<file path="config.mk">
export PLATFORM = asap7
export DESIGN_NAME = axis_rr_arbiter
export DESIGN_NICKNAME = d
export VERILOG_FILES = /design/src/rtl/axis_rr_arbiter.sv
export SDC_FILE = /design/constraint.sdc
export NUM_CORES = 1
export LEC_CHECK = 0
export BUFFER_PORTS_ARGS = -buffer_cell BUFx2_ASAP7_75t_R
export CAP_MARGIN = 20
export CORE_AREA = 1 1 21.7 21.9
export CORNER = TC
export DETAILED_ROUTE_END_ITERATION = 8
export DIE_AREA = 0 0 22.7 22.9
export GPL_ROUTABILITY_DRIVEN = 0
export PLACE_DENSITY_LB_ADDON = 0.05
export SLEW_MARGIN = 20
export SYNTH_ARGS = -nofsm -noshare
export SYNTH_HDL_FRONTEND = slang
export SYNTH_SLANG_ARGS = --single-unit
</file>
<file path="constraint.sdc">
# times in ps, capacitances in fF
create_clock -name aclk -period 546 [get_ports aclk]
set_clock_uncertainty 5 [all_clocks]
set_input_delay 27.3 -clock aclk [delete_from_list [all_inputs] [get_ports aclk]]
set_output_delay 27.3 -clock aclk [all_outputs]
set_load 5 [all_outputs]
</file>
<file path="src/rtl/axis_rr_arbiter.sv">
// -----------------------------------------------------------------------------
// axis_rr_arbiter
//
// Packet-level round-robin merge of C_NUM_SLAVES AXI4-Stream inputs onto one
// registered AXI4-Stream master. Once an input is granted, it keeps the grant
// until its TLAST beat is accepted, so packets are never interleaved. The
// search for the next input starts one position after the input granted last.
//
// Ports
//   aclk           : clock, rising edge
//   aresetn        : asynchronous active-low reset
//   s_axis_tvalid  : per-input TVALID (bit i = input i)
//   s_axis_tready  : per-input TREADY, only the granted bit can be set
//   s_axis_tlast   : per-input TLAST
//   s_axis_tdata   : input i on bits [i*W +: W]
//   m_axis_tvalid  : merged TVALID (registered)
//   m_axis_tready  : downstream TREADY
//   m_axis_tlast   : merged TLAST (registered)
//   m_axis_tdata   : merged TDATA (registered)
//   grant_id       : index of the input currently or last granted
//   busy           : high while a packet holds the grant
// -----------------------------------------------------------------------------
module axis_rr_arbiter #(
  parameter int C_AXIS_DATA_WIDTH = 128,
  parameter int C_NUM_SLAVES      = 4,
  parameter int C_GRANT_W         = (C_NUM_SLAVES > 1) ? $clog2(C_NUM_SLAVES) : 1
) (
  input  logic                                      aclk,
  input  logic                                      aresetn,
  input  logic [C_NUM_SLAVES-1:0]                   s_axis_tvalid,
  output logic [C_NUM_SLAVES-1:0]                   s_axis_tready,
  input  logic [C_NUM_SLAVES-1:0]                   s_axis_tlast,
  input  logic [C_NUM_SLAVES*C_AXIS_DATA_WIDTH-1:0] s_axis_tdata,
  output logic                                      m_axis_tvalid,
  input  logic                                      m_axis_tready,
  output logic                                      m_axis_tlast,
  output logic [C_AXIS_DATA_WIDTH-1:0]              m_axis_tdata,
  output logic [C_GRANT_W-1:0]                      grant_id,
  output logic                                      busy
);

  localparam int W = C_AXIS_DATA_WIDTH;
  localparam int N = C_NUM_SLAVES;

  typedef enum logic [0:0] {
    ST_IDLE   = 1'b0,
    ST_LOCKED = 1'b1
  } state_t;

  state_t                 state_r;
  logic [C_GRANT_W-1:0]   grant_r;
  logic [C_GRANT_W-1:0]   last_grant_r;
  logic                   busy_r;
  logic                   m_valid_r;
  logic                   m_last_r;
  logic [W-1:0]           m_data_r;

  logic [C_GRANT_W-1:0]   pick_s;
  logic [N-1:0]           tready_s;
  logic                   sel_last_s;
  logic [W-1:0]           sel_data_s;
  logic                   in_hs_s;
  logic                   out_free_s;

  // First requesting input strictly after 'last', wrapping around. The
  // previously granted input is checked last, giving it the lowest priority.
  function automatic logic [C_GRANT_W-1:0] rr_pick(
    input logic [N-1:0]         req,
    input logic [C_GRANT_W-1:0] last
  );
    logic [C_GRANT_W-1:0] pick;
    logic                 found;
    int                   idx;
    pick  = {C_GRANT_W{1'b0}};
    found = 1'b0;
    for (int k = 1; k <= N; k++) begin
      idx = (int'(last) + k >= N) ? (int'(last) + k - N) : (int'(last) + k);
      if (!found && req[idx]) begin
        pick  = C_GRANT_W'(idx);
        found = 1'b1;
      end else begin
        found = found;
      end
    end
    return pick;
  endfunction

  // The output register can take a new beat when it is empty or draining now.
  assign out_free_s = !m_valid_r || m_axis_tready;
  assign pick_s     = rr_pick(s_axis_tvalid, last_grant_r);

  // Ready for the granted input only, and mux of that input's last/data.
  // Ready never looks at s_axis_tvalid, so there is no valid->ready path.
  always_comb begin
    tready_s   = {N{1'b0}};
    sel_last_s = 1'b0;
    sel_data_s = {W{1'b0}};
    for (int i = 0; i < N; i++) begin
      tready_s[i] = (state_r == ST_LOCKED) && (grant_r == C_GRANT_W'(i)) && out_free_s;
      sel_last_s  = sel_last_s | ((grant_r == C_GRANT_W'(i)) & s_axis_tlast[i]);
      sel_data_s  = sel_data_s | ({W{grant_r == C_GRANT_W'(i)}} & s_axis_tdata[i*W +: W]);
    end
  end

  assign in_hs_s = |(s_axis_tvalid & tready_s);

  // Arbitration state machine: grant in IDLE, release on the accepted TLAST.
  always_ff @(posedge aclk or negedge aresetn) begin
    if (!aresetn) begin
      state_r      <= ST_IDLE;
      grant_r      <= {C_GRANT_W{1'b0}};
      last_grant_r <= C_GRANT_W'(N - 1);
      busy_r       <= 1'b0;
    end else begin
      case (state_r)
        ST_IDLE: begin
          if (|s_axis_tvalid) begin
            state_r      <= ST_LOCKED;
            grant_r      <= pick_s;
            last_grant_r <= pick_s;
            busy_r       <= 1'b1;
          end else begin
            state_r <= ST_IDLE;
            busy_r  <= 1'b0;
          end
        end
        ST_LOCKED: begin
          if (in_hs_s && sel_last_s) begin
            state_r <= ST_IDLE;
            busy_r  <= 1'b0;
          end else begin
            state_r <= ST_LOCKED;
            busy_r  <= 1'b1;
          end
        end
        default: begin
          state_r <= ST_IDLE;
          busy_r  <= 1'b0;
        end
      endcase
    end
  end

  // One-entry output register; it holds while stalled and drains after IDLE.
  always_ff @(posedge aclk or negedge aresetn) begin
    if (!aresetn) begin
      m_valid_r <= 1'b0;
      m_last_r  <= 1'b0;
      m_data_r  <= {W{1'b0}};
    end else if (in_hs_s) begin
      m_valid_r <= 1'b1;
      m_last_r  <= sel_last_s;
      m_data_r  <= sel_data_s;
    end else if (m_valid_r && m_axis_tready) begin
      m_valid_r <= 1'b0;
    end else begin
      m_valid_r <= m_valid_r;
    end
  end

  assign s_axis_tready = tready_s;
  assign m_axis_tvalid = m_valid_r;
  assign m_axis_tlast  = m_last_r;
  assign m_axis_tdata  = m_data_r;
  assign grant_id      = grant_r;
  assign busy          = busy_r;

endmodule

</file>
# [After elaboration in Yosys (flattened, before gate mapping)]
# Index checks and enable logic that the tools add are counted.
[word_totals] output_inout_bits=137 input_bits=523 elab_cells=92 mem_count=0 register_bits=135 mem_bits_rw=0 latchBits=0 romBits=0
[op_classes] magnitude_cmp=8 n_shift=0 n_eq_ne=3 n_mux=28 multipliers=0 n_div=0 reduce_logical=23 bitwise_logic=16 n_addsub=8
[ops] cell="$and A128 B128 Y128" n=4
[ops] cell="$or A128 B128 Y128" n=3
[ops] cell="$ge A32 B4 Y1 const B" n=4
[ops] cell="$lt A32 B4 Y1 const B" n=4
[ops] cell="$mux W32" n=4
[ops] cell="$sub A32 B4 Y32 const B" n=4
[ops] cell="$mux W1" n=15
[ops] cell="$logic_and A1 B1 Y1" n=13
[ops] cell="$bmux W1 S2" n=4
[ops] cell="$mux W2" n=4
[ops] cell="$reduce_or A4 Y1" n=2
[ops] cell="$add A2 B2 Y3 const B" n=2
[ops] cell="$add A2 B3 Y4 const B" n=1
[ops] cell="$and A1 B1 Y1" n=4
[ops] cell="$and A4 B4 Y4" n=1
[ops] cell="$eq A2 B2 Y1 const B" n=2
[ops] cell="$logic_not A1 Y1" n=4
[ops] cell="$add A2 B1 Y3 const B" n=1
[ops] cell="$or A1 B1 Y1" n=3
[ops] cell="$eq A2 B1 Y1 const B" n=1
[ops] cell="$logic_not A2 Y1" n=1
[ops] cell="$pmux W1 S2" n=1
[ops] cell="$reduce_and A2 Y1" n=1
[ops] cell="$reduce_bool A2 Y1" n=1
[ops] cell="2 further kinds" n=2

# [Longest topological paths before layout]
[depth] depth_word=16 ltp_mapped=9

# [Worst setup path after synthesis]
# Ideal clock, no wire load.
[synth_timing] kind="reg-to-reg" start="register state_r" end="register m_data_r[44] (netlist: m_axis_tdata[44])" arrival_ps=271.2 slack_ps=250.8 period_less_slack_ps=295.2 path_buffers=3 setup_time_ps=19.0 path_stages_with_launch=9 path_cell_list="DFFASRHQNx1 -> INVx3 -> OA211x2 -> AO22x2 -> BUFx6f -> BUFx12f -> BUFx12f -> OAI21x1 -> OA21x2"
[synth_via] elab_chain_cells=4 elab_cells_between_ends=10 cone_classes="bitwise (1); reduce/logical (9)"
[synth_rtl] element="start: declaration" line_no="50" rtl="state_t state_r;"
[synth_rtl] element="start signal: assignment" line_no="110" rtl="state_r <= ST_IDLE;"
[synth_rtl] element="start signal: assignment" line_no="118" rtl="state_r <= ST_LOCKED;"
[synth_rtl] element="start signal: assignment" line_no="123" rtl="state_r <= ST_IDLE;"
[synth_rtl] element="$logic_and A1 B1 Y1 (2 in series)" line_no="99" rtl="tready_s[i] = (state_r == ST_LOCKED) && (grant_r == C_GRANT_W'(i)) && out_free_s;"
[synth_rtl] element="$and A4 B4 Y4 (*)" line_no="105" rtl="assign in_hs_s = |(s_axis_tvalid & tready_s);"
[synth_rtl] element="$reduce_or A4 Y1 (*)" line_no="105"
[synth_rtl] element="end signal: assignment" line_no="149" rtl="m_data_r <= {W{1'b0}};"
[synth_rtl] element="end signal: assignment" line_no="153" rtl="m_data_r <= sel_data_s;"
[synth_rtl] element="end: declaration" line_no="56" rtl="logic [W-1:0] m_data_r;"
# Mark *: on every way between the ends. The rest lies on a longest branch, timed or not.
# A chain may end at the register's enable or synchronous reset.

# [Worst setup path after layout]
[layout_timing] start="register grant_r[1] (netlist: grant_id[1])" end="register m_data_r[76] (netlist: m_axis_tdata[76])"
[layout_via] elab_chain_cells=5 elab_cells_between_ends=21 cone_classes="eq/ne (3); bitwise (8); reduce/logical (10)"
[layout_rtl] element="start: declaration" line_no="51" rtl="logic [C_GRANT_W-1:0] grant_r;"
[layout_rtl] element="start signal: assignment" line_no="111" rtl="grant_r <= {C_GRANT_W{1'b0}};"
[layout_rtl] element="start signal: assignment" line_no="119" rtl="grant_r <= pick_s;"
[layout_rtl] element="$eq A2 B1 Y1, or another cell as far along" line_no="99, 101"
[layout_rtl] element="$and A128 B128 Y128 or $logic_and A1 B1 Y1 (tied branches)" line_no="101, 99"
[layout_rtl] element="$or A128 B128 Y128 or $logic_and A1 B1 Y1 (tied branches)" line_no="101, 99"
[layout_rtl] element="$or A128 B128 Y128 or $and A4 B4 Y4 (tied branches)" line_no="101, 105"
[layout_rtl] element="$or A128 B128 Y128 or $reduce_or A4 Y1 (tied branches)" line_no="101, 105"
# Parallel ways exist; a longest one is shown, timed or not.

==> impl_metrics.py <==
metrics = {
    "clock_tree": {
        "cts_root_buf": "BUFx4",
        "clock_sinks": 135,
        "cts_max_level": 4,
        "cts_tree": "done",
        "clkLatencyLatePin_ps": 86,
        "path_clk_slew_ps": 15,
        "cts_buffers": 17,
        "clock_path_buffers": 2,
        "cts_setup_buffers": 0,
    },
    "critical_path": {
        "worst_ep_required_time_ps": 607,
        "end_kind": "flip-flop",
        "reg2reg_to": "m_axis_tdata[76]",
        "crit_type": "flip-flop to flip-flop",
        "cp_max_fo": 71,
        "startpoint": "grant_id[1]",
        "reg2reg_slack_ps": 99,
        "ff2ff_path_depth": 8,
        "worstReg2RegStart": "grant_id[1]",
        "worst_setup_path_start_kind": "flip-flop",
        "endpoint": "m_axis_tdata[76]",
        "cp.arrival_ps": 507,
    },
    "route": {
        "wire_per_inst_um": 2.104,
        "ant_nets": 0,
        "routed-via-count": 17370,
        "drtIter0Drc": 349,
        "totalWireLength_um": 5765,
        "first_pass_iters": 4,
        "drc": 0,
        "vias_per_cell": 6.339,
    },
    "die": {
        "std_cell_rows": 77,
        "die_h_um": 22.90,
        "ios": 660,
        "start_util_pct": 38.13,
        "die_width_um": 22.70,
        "core_area_um2": 428.9,
        "dieArea_um2": 519.8,
    },
    "logic_synthesis": {
        "yosysSeqAreaShare_pct": 31.29,
        "avgSynthCellArea_um2": 0.1125,
        "synth_seq_cells": 135,
        "synth_cell_types": 21,
        "synthesis.area_um2": 163.5,
        "syn_inst": 1454,
        "ys_warn_count": 1,
    },
    "global_route": {
        "grt_max_degree": 203,
        "grt.total_usage_pct": 13.05,
        "overflow": 0,
        "grt_pass1_vias": 16550,
        "grt_pass1_wl_um": 8518,
    },
    "outcome": {
        "status": "complete, no violations",
    },
    "finish": {
        "fin_cells": 2740,
        "drive_gt1_share_pct": 58.66,
        "area_growth_pct": 53.92,
        "fillers": 2682,
        "final_common_cell": "BUFx2",
        "fin_area_um2": 251.7,
        "multi_input_area_um2": 84.11,
        "final_cell_mix": "BUFx2 (1,061), INVx1 (393), OA211x2 (260), NAND2x1 (260)",
        "diodes": 0,
        "seq_area_um2": 51.18,
        "final_nets": 3100,
    },
    "timing": {
        "fin_setup_tns_ps": 0,
        "period_share_pct": 81.83,
        "setup_violations": 0,
        "slew_headroom_pct": 45.46,
        "fmax_mhz": 2238,
        "rsz0062_at_grt": "false",
        "tightest_slew_ps": 174.5,
        "setup_ws_ps": 99.21,
        "drv_slew": 0,
        "hold_viol": 0,
        "layout_min_cycle_time_ps": 446.8,
    },
    "placement": {
        "detailed_place_hpwl_um": 4279,
        "pre_cts_ws_ps": 161.2,
        "dp_cells": 2299,
        "place_area_um2": 213.0,
        "port_buffers": 659,
    },
    "worst_hold_path": {
        "min-delay-start": "s_axis_tvalid[3]",
        "hold_class": "primary input to flip-flop",
    },
    "power": {
        "vdd_drop_max_mv": 3.676,
        "p_leak_uw": 0.2004,
        "power.density_mw_per_mm2": 13090,
    },
    "flow_run": {
        "cap_viol_max_count": 0,
    },
}
-- registers in the layout, indices dropped and copies added, names as in the netlist --
signal,cells
m_axis_tdata,128
grant_id,2
last_grant_r,2
m_axis_tlast,1
m_axis_tvalid,1
state_r,1
-- worst min-delay path by stage --
stage                        to  cells after the start
2_1_floorplan   last_grant_r[0]                      0
3_3_place_gp   m_axis_tdata[96]                      1
3_5_place_dp   m_axis_tdata[96]                      1
4_1_cts             grant_id[0]                      5
5_1_grt             grant_id[0]                      5
6_report            grant_id[0]                      5
-- worst max-delay path: stages, from the launching register on --
cell and delay, ps:
DFFASRHQNx1 59, BUFx3 44, INVx3 15, OA211x2 43, AO22x2 65, BUFx10 58
OAI21x1 24, BUFx2 24, OA21x2 21
-- routing by layer --
layer	wire length [um]	GRT usage [%]
M7	0	0
M6	0	0
M5	445	6.204
M4	929	7.531
M3	2552	24.60
M2	1837	26.32
-- synthesized netlist by cell type (all sizes together) --
| cell | instances | area, um2 |
|---|---|---|
| DFFASRHQN | 135 | 51.18 |
| AND2 | 8 | 0.6998 |
| OA21 | 130 | 13.27 |
| AO32 | 1 | 0.1166 |
| TIEHI | 1 | 0.04374 |
| AO21 | 10 | 0.8748 |
| OR4 | 1 | 0.1021 |
| NAND2 | 260 | 22.74 |
| OR2 | 2 | 0.1750 |
| INV | 396 | 17.36 |
| OAI21 | 131 | 15.28 |
| BUF | 115 | 10.85 |
| AO22 | 1 | 0.1458 |
| OA211 | 260 | 30.33 |
| NOR2 | 1 | 0.08748 |
| AO221 | 2 | 0.2916 |
-- area by class of cell --
class | instances | share of cell area [%]
Tap cell | 154 | 1.784
Multi-Input combinational cell | 807 | 33.41
Tie cell | 135 | 2.346
Clock buffer | 27 | 2.016
Clock inverter | 1 | 0.02896
Timing Repair Buffer | 1085 | 33.17
Sequential cell | 135 | 20.33
Inverter | 396 | 6.910
-- power by group --
group | switching (uW) | total (uW) | internal (uW) | leakage [uW]
registers | 49.4 | 588 | 539 | 0.0254
logic | 1240 | 2410 | 1160 | 0.168
clock network | 114 | 301 | 188 | 0.00746
-- cells by family after synthesis --
kind of cell           Yosys count  share of synthesized area (%)
AOI/OAI and AO/OA              535                          36.87
buffers and inverters          511                          17.25
and+or+nand+nor                272                          14.56
DFF                            135                          31.29
other                            1                        0.02675
-- through the flow --
stage / util (%) / power, uW / hold slack, ps
after floorplan: - / 2351 / -4.368
after global placement: 49.66 / 2626 / 46.16
after detailed placement: 49.66 / 2637 / 45.57
after CTS: 57.70 / 3232 / 1.713
after global routing: 58.70 / 3415 / 1.620
final: 58.70 / 3295 / 7.728
-- repair_timing --
action / CTS / global route
hold buffers: 402 / 0
hold endpoints to repair: 184 / 0
gates resized for setup: 0 / 0
No activity file was read; power rests on OpenSTA's default activity.
